### src/rtl/alu_defs_pkg.sv
// alu_defs_pkg
// Shared definitions for the execute-stage ALU.
// It holds the 4-bit operation codes that the ALU control decoder also uses,
// the FSM state encoding, and the default operand and shift-amount widths.
// The optional macro ALU_BARREL_SHIFT_EN does not change anything in this file.
package alu_defs_pkg;

  localparam int ALU_DATA_WIDTH  = 32;
  localparam int ALU_SHAMT_WIDTH = 5;

  localparam logic [3:0] OP_ADD = 4'b0000;
  localparam logic [3:0] OP_SUB = 4'b0001;
  localparam logic [3:0] OP_AND = 4'b0010;
  localparam logic [3:0] OP_SRL = 4'b0011;
  localparam logic [3:0] OP_XOR = 4'b0100;
  localparam logic [3:0] OP_LUI = 4'b1000;
  localparam logic [3:0] OP_OR  = 4'b1001;
  localparam logic [3:0] OP_SLL = 4'b1100;

  typedef enum logic [1:0] {
    ST_IDLE  = 2'd0,
    ST_SHIFT = 2'd1,
    ST_DONE  = 2'd2
  } alu_state_e;

  function automatic logic is_shift_op(input logic [3:0] op);
    return (op == OP_SRL) || (op == OP_SLL);
  endfunction

endpackage

### src/rtl/alu_exec_unit_if.sv
// alu_exec_if
// This interface carries the request and result handshake of the ALU execute unit.
//   ALU_Operation_i, A_i, B_i, valid_i : request from the operand muxes
//   ready_o                            : the unit can accept a request
//   result_o, zero_o, valid_o          : result going to the write-back mux
//   ready_i                            : write-back accepts the result
// Modports:
//   slave  : the execute unit
//   master : the upstream and downstream logic, or the testbench
// The optional macro ALU_BARREL_SHIFT_EN does not change this interface.
interface alu_exec_if #(
  parameter int DATA_WIDTH = 32
);
  logic [3:0]            ALU_Operation_i;
  logic [DATA_WIDTH-1:0] A_i;
  logic [DATA_WIDTH-1:0] B_i;
  logic                  valid_i;
  logic                  ready_o;
  logic [DATA_WIDTH-1:0] result_o;
  logic                  zero_o;
  logic                  valid_o;
  logic                  ready_i;

  modport slave (
    input  ALU_Operation_i, A_i, B_i, valid_i, ready_i,
    output ready_o, result_o, zero_o, valid_o
  );

  modport master (
    output ALU_Operation_i, A_i, B_i, valid_i, ready_i,
    input  ready_o, result_o, zero_o, valid_o
  );
endinterface

### src/rtl/alu_shift_unit.sv
// alu_shift_unit
// This module is the shifter of the ALU execute unit.
// When ALU_BARREL_SHIFT_EN is undefined (the default build):
//   - a shift register and a down-counter are loaded on i_load;
//   - the value moves one bit per i_step, with zero fill;
//   - o_result is the value after the shift that is pending;
//   - o_last is high when that pending shift is the final one.
// When ALU_BARREL_SHIFT_EN is defined:
//   - a combinational barrel shift of i_a by i_shamt is built;
//   - o_last is tied high.
// Ports:
//   clk, reset : clock and synchronous active-high reset
//   i_load     : capture i_a, i_shamt and i_left
//   i_step     : perform one single-bit shift
//   i_left     : 1 = SLL, 0 = SRL
//   i_a        : value to shift
//   i_shamt    : shift amount
//   o_result   : shift result (see above)
//   o_last     : the current step finishes the shift
module alu_shift_unit
  import alu_defs_pkg::*;
#(
  parameter int DATA_WIDTH  = ALU_DATA_WIDTH,
  parameter int SHAMT_WIDTH = ALU_SHAMT_WIDTH
) (
  input  logic                   clk,
  input  logic                   reset,
  input  logic                   i_load,
  input  logic                   i_step,
  input  logic                   i_left,
  input  logic [DATA_WIDTH-1:0]  i_a,
  input  logic [SHAMT_WIDTH-1:0] i_shamt,
  output logic [DATA_WIDTH-1:0]  o_result,
  output logic                   o_last
);

`ifdef ALU_BARREL_SHIFT_EN

  logic w_unused;
  assign w_unused = ^{clk, reset, i_load, i_step};

  assign o_result = i_left ? (i_a << i_shamt) : (i_a >> i_shamt);
  assign o_last   = 1'b1;

`else

  logic [DATA_WIDTH-1:0]  r_shreg;
  logic [SHAMT_WIDTH-1:0] r_cnt;
  logic                   r_left;
  logic [DATA_WIDTH-1:0]  w_next;

  assign w_next = r_left ? {r_shreg[DATA_WIDTH-2:0], 1'b0}
                         : {1'b0, r_shreg[DATA_WIDTH-1:1]};

  always_ff @(posedge clk) begin
    if (reset) begin
      r_shreg <= '0;
      r_cnt   <= '0;
      r_left  <= 1'b0;
    end else if (i_load) begin
      r_shreg <= i_a;
      r_cnt   <= i_shamt;
      r_left  <= i_left;
    end else if (i_step) begin
      r_shreg <= w_next;
      r_cnt   <= r_cnt - 1'b1;
    end
  end

  // The step taken while the counter reads 1 is the last one, so the
  // top captures w_next directly instead of waiting a further cycle.
  assign o_result = w_next;
  assign o_last   = (r_cnt == SHAMT_WIDTH'(1));

`endif

endmodule

### src/rtl/alu_exec_unit.sv
// alu_exec_unit
// This is the multi-cycle ALU for the execute stage.
//   - Single-cycle ops (ADD, SUB, AND, XOR, LUI, OR, undefined codes) are
//     registered in one cycle. Undefined codes give a result of 0.
//   - SLL and SRL use alu_shift_unit.
// Ports:
//   clk   : rising-edge clock
//   reset : synchronous, active-high reset
//   bus   : alu_exec_if.slave, which carries the request and result handshake
// Macro ALU_BARREL_SHIFT_EN:
//   - defined: shifts complete in one cycle and ST_SHIFT is never entered;
//   - undefined (default): the shift moves one bit per cycle.
//
// state    | meaning
// ST_IDLE  | ready_o high, waiting for valid_i
// ST_SHIFT | iterative shift in progress, one bit per cycle
// ST_DONE  | valid_o high, result held until ready_i
module alu_exec_unit
  import alu_defs_pkg::*;
#(
  parameter int DATA_WIDTH  = ALU_DATA_WIDTH,
  parameter int SHAMT_WIDTH = ALU_SHAMT_WIDTH
) (
  input  logic   clk,
  input  logic   reset,
  alu_exec_if.slave bus
);

  alu_state_e            r_state;
  alu_state_e            w_next_state;
  logic [DATA_WIDTH-1:0] r_result;

  logic                  w_cap_comb;
  logic                  w_cap_pass;
  logic                  w_cap_shift;
  logic                  w_load;
  logic                  w_step;
  logic                  w_is_shift;
  logic [DATA_WIDTH-1:0] w_comb_result;
  logic [DATA_WIDTH-1:0] w_shift_result;
  logic                  w_shift_last;
  logic [SHAMT_WIDTH-1:0] w_shamt;

  assign w_shamt    = bus.B_i[SHAMT_WIDTH-1:0];
  assign w_is_shift = is_shift_op(bus.ALU_Operation_i);

  alu_shift_unit #(
    .DATA_WIDTH (DATA_WIDTH),
    .SHAMT_WIDTH(SHAMT_WIDTH)
  ) u_shift (
    .clk     (clk),
    .reset   (reset),
    .i_load  (w_load),
    .i_step  (w_step),
    .i_left  (bus.ALU_Operation_i == OP_SLL),
    .i_a     (bus.A_i),
    .i_shamt (w_shamt),
    .o_result(w_shift_result),
    .o_last  (w_shift_last)
  );

  always_comb begin
    w_comb_result = '0;
    case (bus.ALU_Operation_i)
      OP_ADD:  w_comb_result = bus.A_i + bus.B_i;
      OP_SUB:  w_comb_result = bus.A_i - bus.B_i;
      OP_AND:  w_comb_result = bus.A_i & bus.B_i;
      OP_XOR:  w_comb_result = bus.A_i ^ bus.B_i;
      OP_LUI:  w_comb_result = bus.B_i;
      OP_OR:   w_comb_result = bus.A_i | bus.B_i;
      default: w_comb_result = '0;
    endcase
  end

  always_ff @(posedge clk) begin
    if (reset) r_state <= ST_IDLE;
    else       r_state <= w_next_state;
  end

  always_comb begin
    w_next_state = r_state;
    w_cap_comb   = 1'b0;
    w_cap_pass   = 1'b0;
    w_cap_shift  = 1'b0;
    w_load       = 1'b0;
    w_step       = 1'b0;
    case (r_state)
      ST_IDLE: begin
        if (bus.valid_i) begin
          w_next_state = ST_DONE;
          if (!w_is_shift) begin
            w_cap_comb = 1'b1;
          end else begin
`ifdef ALU_BARREL_SHIFT_EN
            w_cap_shift = 1'b1;
`else
            if (w_shamt == '0) begin
              w_cap_pass = 1'b1;
            end else begin
              w_load       = 1'b1;
              w_next_state = ST_SHIFT;
            end
`endif
          end
        end
      end
      ST_SHIFT: begin
        w_step = 1'b1;
        if (w_shift_last) begin
          w_cap_shift  = 1'b1;
          w_next_state = ST_DONE;
        end
      end
      ST_DONE: begin
        if (bus.ready_i) w_next_state = ST_IDLE;
      end
      default: w_next_state = ST_IDLE;
    endcase
  end

  always_ff @(posedge clk) begin
    if (reset)            r_result <= '0;
    else if (w_cap_comb)  r_result <= w_comb_result;
    else if (w_cap_pass)  r_result <= bus.A_i;
    else if (w_cap_shift) r_result <= w_shift_result;
  end

  // Combining with reset keeps ready_o low during the reset cycle itself.
  assign bus.ready_o  = (r_state == ST_IDLE) && !reset;
  assign bus.valid_o  = (r_state == ST_DONE);
  assign bus.result_o = r_result;
  assign bus.zero_o   = (r_state == ST_DONE) && (r_result == '0);

endmodule

### src/flat_wrapper.sv
// flat-port wrapper written by rule: the top's interface ports become plain ports
module alu_exec_unit_flat import alu_defs_pkg::*;
#(
  parameter int DATA_WIDTH  = ALU_DATA_WIDTH,
  parameter int SHAMT_WIDTH = ALU_SHAMT_WIDTH
)
  (clk, reset, bus_ALU_Operation_i, bus_A_i, bus_B_i, bus_valid_i, bus_ready_i, bus_ready_o, bus_result_o, bus_zero_o, bus_valid_o);
  alu_exec_if #(.DATA_WIDTH(DATA_WIDTH)) bus_i ();
  input  logic clk;
  input  logic reset;
  input wire logic [$bits(bus_i.ALU_Operation_i)-1:0] bus_ALU_Operation_i;
  input wire logic [$bits(bus_i.A_i)-1:0] bus_A_i;
  input wire logic [$bits(bus_i.B_i)-1:0] bus_B_i;
  input wire logic [$bits(bus_i.valid_i)-1:0] bus_valid_i;
  input wire logic [$bits(bus_i.ready_i)-1:0] bus_ready_i;
  output wire logic [$bits(bus_i.ready_o)-1:0] bus_ready_o;
  output wire logic [$bits(bus_i.result_o)-1:0] bus_result_o;
  output wire logic [$bits(bus_i.zero_o)-1:0] bus_zero_o;
  output wire logic [$bits(bus_i.valid_o)-1:0] bus_valid_o;
  assign bus_i.ALU_Operation_i = bus_ALU_Operation_i;
  assign bus_i.A_i = bus_A_i;
  assign bus_i.B_i = bus_B_i;
  assign bus_i.valid_i = bus_valid_i;
  assign bus_i.ready_i = bus_ready_i;
  assign bus_ready_o = bus_i.ready_o;
  assign bus_result_o = bus_i.result_o;
  assign bus_zero_o = bus_i.zero_o;
  assign bus_valid_o = bus_i.valid_o;
  alu_exec_unit #(.DATA_WIDTH(DATA_WIDTH), .SHAMT_WIDTH(SHAMT_WIDTH)) u_core (.clk(clk), .reset(reset), .bus(bus_i));
endmodule
### config.mk
export PLATFORM = asap7
export DESIGN_NAME = alu_exec_unit_flat
export DESIGN_NICKNAME = d
export VERILOG_FILES = /design/src/rtl/alu_defs_pkg.sv /design/src/rtl/alu_exec_unit_if.sv /design/src/rtl/alu_shift_unit.sv /design/src/rtl/alu_exec_unit.sv /design/src/flat_wrapper.sv
export SDC_FILE = /design/constraint.sdc
export NUM_CORES = 1
export LEC_CHECK = 0
export BUFFER_PORTS_ARGS = -buffer_cell BUFx2_ASAP7_75t_R
export CAP_MARGIN = 5
export CORE_AREA = 1.2 1.2 21.6 21.8
export CORNER = BC
export CTS_CLUSTER_SIZE = 16
export DETAILED_ROUTE_END_ITERATION = 10
export DIE_AREA = 0 0 22.8 23
export HOLD_SLACK_MARGIN = 3.0
export PLACE_DENSITY_LB_ADDON = 0.15
export SLEW_MARGIN = 20
export SYNTH_ARGS = -nofsm -noshare
export SYNTH_HDL_FRONTEND = slang
export SYNTH_HIERARCHICAL = 1
export SYNTH_MINIMUM_KEEP_SIZE = 0
export SYNTH_SLANG_ARGS = --single-unit
### constraint.sdc
# times in ps, capacitances in fF
create_clock -name clk -period 470 [get_ports clk]
set_input_delay 47 -clock clk [delete_from_list [all_inputs] [get_ports clk]]
set_output_delay 47 -clock clk [all_outputs]
set_load 2 [all_outputs]
==> flow_metrics.env, run 1 <==
export IMPL_outcome="finished, final reports clean"
export IMPL_p_int_mw=0.5803
export IMPL_period_share=0.8239
export IMPL_maxSlewViolCount=0
export IMPL_cp_end_kind="flip-flop"
export IMPL_path_class="primary input to flip-flop"
export IMPL_crit_path_end="u_core/bus.result_o[30]"
export IMPL_clockBufferDepth=2
export IMPL_clkLatencyLatePin_ps=50
export IMPL_cts_tree="done"
export IMPL_finish_utilization=0.4115
export IMPL_fillers=2249
export IMPL_required_ps=511
export IMPL_drv_cap=0
export IMPL_first_iter_violations=436
export IMPL_cts_setup_buffers=0
export IMPL_syn_area_per_cell_um2=0.1096
export IMPL_cts_sinks=72
export IMPL_track_usage=0.1135
export IMPL_rows=75
export IMPL_min_period_ps=387.3
export IMPL_via_count=14600
export IMPL_synth_seq_cells=72
export IMPL_clock_skew_ps=3.482
export IMPL_clkTransAtPathRegs_ps=17
export IMPL_postRouteWirelength_mm=5.181
export IMPL_synth_ff_type="DFFHQNx1"
export IMPL_die_area_um2=524.4
export IMPL_cts_made_buffers=9
export IMPL_drcViolationCount=0
export IMPL_syn_inst=1493
export IMPL_hold_depth=3
export IMPL_grt_max_degree=66
export IMPL_netlist_cell_type_count=49
export IMPL_ctsResizeCount=0
export IMPL_power_density_mw_per_mm2=5556
export IMPL_hold_viol=0
export IMPL_async_reset_ff_frac=0
export IMPL_critPathLaunch="bus_ALU_Operation_i[3]"
export IMPL_clkPwrFrac=0.187
export IMPL_swShare=0.3841
export IMPL_setup_tns_ps=0
export IMPL_ys_seq_area_frac=0.1283
export IMPL_slew_headroom=0.5682
export IMPL_cp_max_fo=5
export IMPL_n_antenna_cell=0
export IMPL_rr_worst_depth=9
export IMPL_ctsHoldBuffers=0
export IMPL_ios=107
export IMPL_drive_gt1_frac=0.4425
export IMPL_overflow=0
export IMPL_dp_slack_ps=27.99
export IMPL_syn_area_um2=163.6
export IMPL_viasPerCell=8.772
export IMPL_power_leakage_nw=114.8
export IMPL_critPathArrivalTime_ps=428
export IMPL_seqPwrFrac=0.282
export IMPL_r2r_slack_ps=145
export IMPL_setup_violations=0
export IMPL_die_y_um=23
export IMPL_nNetsFinal=1583
export IMPL_htreeDepth=3
export IMPL_syn_nets=1566
export IMPL_startpoint_type="primary input"
export IMPL_dieWidth_um=22.80
export IMPL_numPortBuffers=106
export IMPL_hold_class="primary input to flip-flop"
export IMPL_area_growth_pct=3.690
export IMPL_rsz0062_at_grt="false"
export IMPL_avgRoutedWirePerCell_um=3.114
export IMPL_place_gp_congestion=0.6018
export IMPL_rr_endpoint="u_core/bus.result_o[6]"
export IMPL_timing_final_ws_setup_ps=82.75
export IMPL_switching_power_mw=0.3620
export IMPL_reg2reg_from="u_core/r_state[1]"
export IMPL_dpl_hpwl_mm=4.052
export IMPL_ir_drop_v=0.002213
export IMPL_drt_pass1_iterations=4
export IMPL_worstHoldStart="bus_ready_i"
export IMPL_fmax_mhz=2582
export IMPL_placeableCoreArea_um2=412.3
export IMPL_yosysWarnings=34
export IMPL_grt_pass1_vias=12500
export IMPL_ant_nets=0
export IMPL_start_util=0.3968
export IMPL_cts_root_buf="BUFx4"
export IMPL_worstMarginPinSlew_ps=138.2
export IMPL_p_comb_frac=0.530
export IMPL_grt_pass1_wl_mm=7.480
[metrics by stage]
stage	area, um^2	instances	hold WS, ps	power [mW]
CTS	169.6	1664	15.11	0.9403
finish	169.6	1664	18.68	0.9424
global placement	167.8	1649	46.45	0.7694
detailed placement	167.8	1649	46.73	0.7701
floorplan	163.6	1493	43.28	0.6954
global route	169.6	1664	15.54	0.9674
[critical path, cell delays in order]
cell and delay (ps):
BUFx2 13, NOR3x1 18, AO21x1 21, XNOR2x2 28, FAx1 36, NOR2x1 12
OA211x2 29, OR4x1 24, OA211x2 30, OA31x2 21, OA211x2 26, OA211x2 28
OA221x2 29, OAI21x1 10, AND5x1 30, OA31x2 22
[final cells by class]
class	instances	area [um^2]	share of cell area
Clock buffer	12	1.502	0.008853
Clock inverter	3	0.2770	0.001633
Inverter	137	6.022	0.03550
Multi-Input combinational cell	1148	125.3	0.7389
Sequential cell	72	21.01	0.1239
Tap cell	150	4.374	0.02579
Timing Repair Buffer	142	11.11	0.06550
[flip-flops by register name, indices dropped and copies added, names as in the netlist]
signal / flops
u_core/r_state: 2
u_core/bus.result_o: 32
u_core/u_shift/r_left: 1
u_core/u_shift/r_cnt: 5
u_core/u_shift/r_shreg: 32
[Yosys cell counts (8+ instances only)]
master    instances  area [um^2]
OR3x1            38        3.324
AOI22x1           9        1.312
OR2x2            36        3.149
XOR2x2           18        2.887
DFFHQNx1         72        21.00
INVx1           135        5.905
AO31x2            9        2.100
XNOR2x2          53        8.500
AOI21x1          34        3.966
NOR2x1           79        6.911
OA21x2          151        15.41
BUFx3            13        1.137
AND5x1           17        1.983
OR4x1            48        4.899
NOR3x1            9        1.443
AO221x1          44        6.415
AND4x1           24        2.449
OA31x2           10        2.187
OA211x2          89        10.38
AND2x2          108        9.448
AO32x1           13        1.516
AO21x1          122        10.67
AND3x1           49        4.287
NAND2x1          84        7.348
OAI21x1          39        4.549
MAJx2            16        2.100
BUFx6f            8        1.166
BUFx2           109        7.946
[kinds of logic (layout without fill, tap and decap cells)]
family | Yosys count | after routing | share of synthesized area
AO/OA/AOI/OAI | 554 | 554 | 0.3942
buffers and inverters | 273 | 294 | 0.1055
AND/OR/NAND/NOR | 503 | 503 | 0.2850
flip-flops | 72 | 72 | 0.1283
XOR/XNOR | 74 | 74 | 0.07282
adder cells (fa/ha/maj) | 17 | 17 | 0.01408
[power by group through the flow]
stage,logic (mW),registers [mW],clock network (mW)
3_3_place_gp,0.494,0.275,0
3_5_place_dp,0.495,0.275,0
6_report,0.500,0.266,0.176
4_1_cts,0.496,0.266,0.178
2_1_floorplan,0.424,0.271,0
5_1_grt,0.516,0.267,0.185
[routing by layer]
| metal | up-vias | track usage | wire length [um] |
|---|---|---|---|
| M7 | - | 0 | 0 |
| M5 | 0 | 0.01811 | 100 |
| M6 | 0 | 0 | 0 |
| M4 | 90 | 0.02481 | 432 |
| M2 | 8236 | 0.2601 | 2029 |
| M1 | 5397 | - | - |
| M3 | 873 | 0.2428 | 2618 |
[how the worst min path moves through the flow]
stage / end
finish: u_core/r_state[1]
global route: u_core/r_state[1]
CTS: u_core/r_state[1]
detailed placement: u_core/bus.result_o[28]
global placement: u_core/bus.result_o[28]
floorplan: u_core/bus.result_o[28]
[cells in the final DEF (no fill, tap or decap), types with 38 or more instances in the layout]
cell type / count
OA21x2: 151
INVx1: 135
AO21x1: 122
AND2x2: 108
BUFx2: 106
OA211x2: 89
NAND2x1: 84
NOR2x1: 79
DFFHQNx1: 71
XNOR2x2: 53
AND3x1: 49
OR4x1: 48
AO221x1: 44
OAI21x1: 39
OR3x1: 38
Power figures use the tool's default switching activity.
==> inputs of run 2 (changes only) <==
clock period = 380 ps   (was 470 ps; I/O delays follow)
==> run 2 against run 1 <==
Combinational power grew 36%. Critical path depth is 2 lower. Sequential power increased by 24%. Wire length decreased by 0.46%. Clock skew decreased by 0.73 ps. Clock power rose by 40%.
==> flow_metrics.env, run 2 (synthesis results as in run 1) <==
export IMPL_worstMarginPinSlew_ps=134.3
export IMPL_required_ps=422
export IMPL_layout_commonest_cell="BUFx3"
export IMPL_swShare=0.3720
export IMPL_crit_chain="BUFx2, NOR3x2, BUFx3, BUFx3, AND4x1, AO221x1, OR5x1, AND2x2, AO21x1, OR3x1, AO221x1, NAND2x1, AND5x1, OA31x2"
export IMPL_cts_made_buffers=9
export IMPL_dpl_hpwl_mm=4.201
export IMPL_outcome="finished, final reports clean"
export IMPL_cp_end_kind="flip-flop"
export IMPL_clkPwrFrac=0.196
export IMPL_startpoint_type="primary input"
export IMPL_dp_cells=1786
export IMPL_ir_drop_v=0.002431
export IMPL_clkTransAtPathRegs_ps=20
export IMPL_place_gp_congestion=0.6148
export IMPL_start_util=0.3968
export IMPL_min_period_ps=355.5
export IMPL_setup_violations=0
export IMPL_grt_pass1_wl_mm=7.565
export IMPL_cts_root_buf="BUFx4"
export IMPL_m4_length_um=477
export IMPL_n_antenna_cell=0
export IMPL_grt_pass1_vias=12980
export IMPL_ant_nets=0
export IMPL_cts_setup_buffers=0
export IMPL_maxSlewViolCount=0
export IMPL_numPortBuffers=106
export IMPL_via_count=14790
export IMPL_rows=75
export IMPL_die_y_um=23
export IMPL_switching_power_mw=0.4673
export IMPL_worst_path_buf_inv=3
export IMPL_fillers=2271
export IMPL_fin_cells=1802
export IMPL_cp_max_fo=37
export IMPL_grt_max_degree=48
export IMPL_m2_length_mm=2.070
export IMPL_overflow=0
export IMPL_p_int_mw=0.7888
export IMPL_drv_cap=0
export IMPL_avgRoutedWirePerCell_um=2.862
export IMPL_nNetsFinal=1720
export IMPL_drive_gt1_frac=0.4903
export IMPL_ios=107
export IMPL_first_iter_violations=447
export IMPL_cts_tree="done"
export IMPL_whs_ps=11.41
export IMPL_period_share=0.9354
export IMPL_viasPerCell=8.205
export IMPL_dieWidth_um=22.80
export IMPL_placeableCoreArea_um2=412.3
export IMPL_area_growth_pct=11.86
export IMPL_htreeDepth=3
export IMPL_rsz0062_at_grt="false"
export IMPL_wl_m3_mm=2.504
export IMPL_power_leakage_nw=128.7
export IMPL_clkLatencyLatePin_ps=49
export IMPL_seqPwrFrac=0.262
export IMPL_path_class="primary input to flip-flop"
export IMPL_crit_family="simple AND/OR/NAND/NOR gates"
export IMPL_placed_area_um2=180.9
export IMPL_final_cell_mix="BUFx3, OA21x2, INVx1, AO21x1, AND2x2"
export IMPL_ctsResizeCount=0
export IMPL_fmax_mhz=2813
export IMPL_drcViolationCount=0
export IMPL_critPathArrivalTime_ps=397
export IMPL_power_density_mw_per_mm2=6865
export IMPL_drt_pass1_iterations=6
export IMPL_hold_viol=0
export IMPL_fin_area_um2=183.0
export IMPL_track_usage=0.1142
export IMPL_p_comb_frac=0.542
export IMPL_cts_sinks=72
export IMPL_hold_class="primary input to flip-flop"
export IMPL_p_total_mw=1.256
export IMPL_clock_skew_ps=2.755
export IMPL_clockBufferDepth=2
export IMPL_slew_headroom=0.5803
export IMPL_cpPeakStageDelay_ps=39
export IMPL_postRouteWirelength_mm=5.157
export IMPL_cp_slowest_cell="BUFx3"
export IMPL_die_area_um2=524.4
export IMPL_r2r_slack_ps=81
export IMPL_ctsHoldBuffers=0
==> run 2: final cells by class <==
| cell class | count | area (um^2) | share of cell area |
|---|---|---|---|
| clock buffers | 12 | 1.706 | 0.009322 |
| clock inverters | 4 | 0.3791 | 0.002072 |
| inverters | 137 | 6.022 | 0.03291 |
| multi-input cells | 1148 | 125.5 | 0.6860 |
| flip-flops and latches | 72 | 21.01 | 0.1148 |
| well taps | 150 | 4.374 | 0.02390 |
| repair buffers | 279 | 23.97 | 0.1310 |
==> run 2: worst register-to-register path, stage by stage (launching register included) <==
cell and delay [ps]:
DFFHQNx1 53, AND3x1 59, INVx1 13, OR3x1 35, BUFx3 28, AND2x2 19
AO221x1 28, OA211x2 30, AO21x1 17, OA31x2 17
==> run 2: power groups by stage <==
stage / registers, mW / clock network (mW) / logic (mW)
2_1_floorplan: 0.335 / 0 / 0.527
3_3_place_gp: 0.340 / 0 / 0.676
3_5_place_dp: 0.340 / 0 / 0.677
4_1_cts: 0.329 / 0.246 / 0.679
5_1_grt: 0.330 / 0.256 / 0.705
6_report: 0.329 / 0.246 / 0.681
==> run 2: metrics by stage <==
stage	utilization	setup TNS [ps]	worst slack, ps
after floorplan	-	-204.7	-45.53
after global placement	0.4388	-321.2	-24.56
after detailed placement	0.4388	-335.9	-27.60
after CTS	0.4439	0	29.76
after global routing	0.4439	0	20.55
final	0.4439	0	24.55
==> run 2: per-layer routing <==
layer	vias to the layer above	share of wire	track usage
M7	-	0	0
M6	0	0	0
M5	0	0.020	0.01758
M4	86	0.092	0.03351
M3	821	0.49	0.2341
M2	8207	0.40	0.2663
M1	5671	-	-
==> run 2: path summary, 6_finish.rpt <==
check | start | endpoint | depth (start not counted)
max reg2reg | u_core/r_state[1] | u_core/bus.result_o[30] | 9
max | bus_ALU_Operation_i[3] | u_core/bus.result_o[27] | 14
min | bus_ready_i | u_core/r_state[1] | 3
min reg2reg | u_core/bus.result_o[28] | u_core/bus.result_o[28] | 2
==> inputs of run 3 (changes only) <==
CTS_BUF_LIST = BUFx4_ASAP7_75t_R BUFx8_ASAP7_75t_R   (was unset)
REMOVE_ABC_BUFFERS = 1   (was unset)
==> run 3 against run 2 <==
Sequential share of layout area barely moved. Flip-flop and latch count unchanged. Global-route usage rose by 0.21 points. Utilization is 0.16 points higher. First-iteration DRC count fell by 12%. Wire length increased by 1.7%. Cell count grew 0.72%. Clock-buffer cell count is 1 lower. Clock skew up 0.82 ps. Sequential power about the same. Non-clock buffer count grew 13. Power fell by 2.5%. Largest cell class unchanged. Largest power group unchanged.
==> flow_metrics.env, run 3 (synthesis results as in run 1) <==
export IMPL_outcome="finished, final reports clean"
export IMPL_worstHoldStart="bus_ready_i"
export IMPL_postRouteWirelength_mm=5.243
export IMPL_hold_viol=0
export IMPL_slew_headroom=0.5570
export IMPL_critPathLaunch="bus_ALU_Operation_i[3]"
export IMPL_cp_common_cell="OA211x2"
export IMPL_clock_skew_ps=3.578
export IMPL_critPathArrivalTime_ps=405
export IMPL_nNetsFinal=1733
export IMPL_startpoint_type="primary input"
export IMPL_crit_chain="BUFx2, NOR3x1, AO21x1, XNOR2x2, FAx1, NOR2x1, OA211x2, OR4x1, OA211x2, OA31x2, OA211x2, OA211x2, OA221x2, OAI21x1, AND5x1, OA31x2"
export IMPL_path_class="primary input to flip-flop"
export IMPL_viasPerCell=8.220
export IMPL_start_util=0.3968
export IMPL_placed_area_um2=181.9
export IMPL_m2_length_mm=2.019
export IMPL_setup_violations=0
export IMPL_clkLatencyLatePin_ps=53
export IMPL_clkTransAtPathRegs_ps=18
export IMPL_crit_family="compound AO/OA/AOI/OAI gates"
export IMPL_final_cell_mix="BUFx3, OA21x2, INVx1, AO21x1, AND2x2"
export IMPL_grt_max_degree=41
export IMPL_ctsResizeCount=0
export IMPL_clockBufferDepth=2
export IMPL_cts_made_buffers=9
export IMPL_cp_end_kind="flip-flop"
export IMPL_avgRoutedWirePerCell_um=2.889
export IMPL_drive_gt1_frac=0.4931
export IMPL_die_y_um=23
export IMPL_fin_area_um2=183.6
export IMPL_grt_pass1_vias=13310
export IMPL_power_density_mw_per_mm2=6668
export IMPL_cp_slowest_cell="OA211x2"
export IMPL_placeableCoreArea_um2=412.3
export IMPL_routed_top_layer="M5"
export IMPL_ctsHoldBuffers=1
export IMPL_maxSlewViolCount=0
export IMPL_min_period_ps=361.4
export IMPL_fillers=2286
export IMPL_drt_pass1_iterations=4
export IMPL_cts_setup_buffers=0
export IMPL_rows=75
export IMPL_n_antenna_cell=0
export IMPL_drcViolationCount=0
export IMPL_overflow=0
export IMPL_layout_commonest_cell="BUFx3"
export IMPL_numPortBuffers=106
export IMPL_cp_max_fo=3
export IMPL_dp_cells=1798
export IMPL_first_iter_violations=392
export IMPL_cts_tree="done"
export IMPL_reg2reg_from="u_core/r_state[1]"
export IMPL_grt_pass1_wl_mm=7.677
export IMPL_ir_drop_v=0.003094
export IMPL_p_total_mw=1.224
export IMPL_period_share=0.9511
export IMPL_rsz0062_at_grt="false"
export IMPL_fmax_mhz=2767
export IMPL_ant_nets=0
export IMPL_via_count=14920
export IMPL_fin_cells=1815
export IMPL_die_area_um2=524.4
export IMPL_hold_class="primary input to flip-flop"
export IMPL_m4_length_um=461
export IMPL_worstMarginPinSlew_ps=141.8
export IMPL_track_usage=0.1164
export IMPL_area_growth_pct=12.25
export IMPL_htreeDepth=3
export IMPL_power_leakage_nw=129.2
export IMPL_wl_m3_mm=2.630
export IMPL_dpl_hpwl_mm=4.092
export IMPL_setup_tns_ps=0
export IMPL_worst_path_buf_inv=1
export IMPL_place_gp_congestion=0.6408
export IMPL_cts_root_buf="BUFx4"
export IMPL_cpPeakStageDelay_ps=31
export IMPL_cts_sinks=72
export IMPL_required_ps=424
export IMPL_dieWidth_um=22.80
export IMPL_drv_cap=0
export IMPL_ios=107
==> run 3: cell types whose count changed in the layout (fill, tap and decap cells not counted), sizes merged <==
| cell | before | now |
|---|---|---|
| INV | 141 | 142 |
| BUF | 291 | 303 |
==> run 3: worst register-to-register path, stage delays in order, from the launching register on <==
cell and delay [ps]:
DFFHQNx1 52, AND3x1 60, AND3x1 55, NOR2x1 14, AO21x1 17, AO21x1 20, OR3x1 23, AO21x1 16
OA21x2 13, AOI21x1 9
==> run 3: final cells by class <==
class	count	area, um^2	area share
inverter	137	6.022	0.03279
multi-input combinational	1148	125.3	0.6825
tap	150	4.374	0.02382
clock buffer	11	1.268	0.006908
clock inverter	5	0.3645	0.001985
timing repair buffer	292	25.27	0.1376
sequential	72	21.01	0.1144
==> run 3: final timing paths <==
path,to,cells after the start,slack [ps]
max,u_core/bus.result_o[30],16,19
min,u_core/r_state[1],4,17
max reg2reg,u_core/bus.result_o[23],9,90
min reg2reg,u_core/bus.result_o[25],2,51
==> run 3: where the power goes <==
part	switching, mW	internal [mW]
clock	0.124	0.0866
sequential	0.0178	0.311
combinational	0.329	0.356
total	0.471	0.753
==> run 3: through the flow <==
step,utilization,hold slack [ps],worst slack (ps)
2_1_floorplan,-,32.73,-128.5
6_report,0.4454,16.55,18.60
5_1_grt,0.4454,11.77,14.93
3_3_place_gp,0.4413,49.60,-38.05
3_5_place_dp,0.4413,50.38,-37.07
4_1_cts,0.4454,11.92,24.28
==> run 3: routing by layer <==
metal | up-vias | global-route usage
M1 | 5699 | -
M2 | 8156 | 0.2635
M3 | 960 | 0.2467
M4 | 104 | 0.02894
M5 | 0 | 0.02099
M6 | 0 | 0
M7 | - | 0
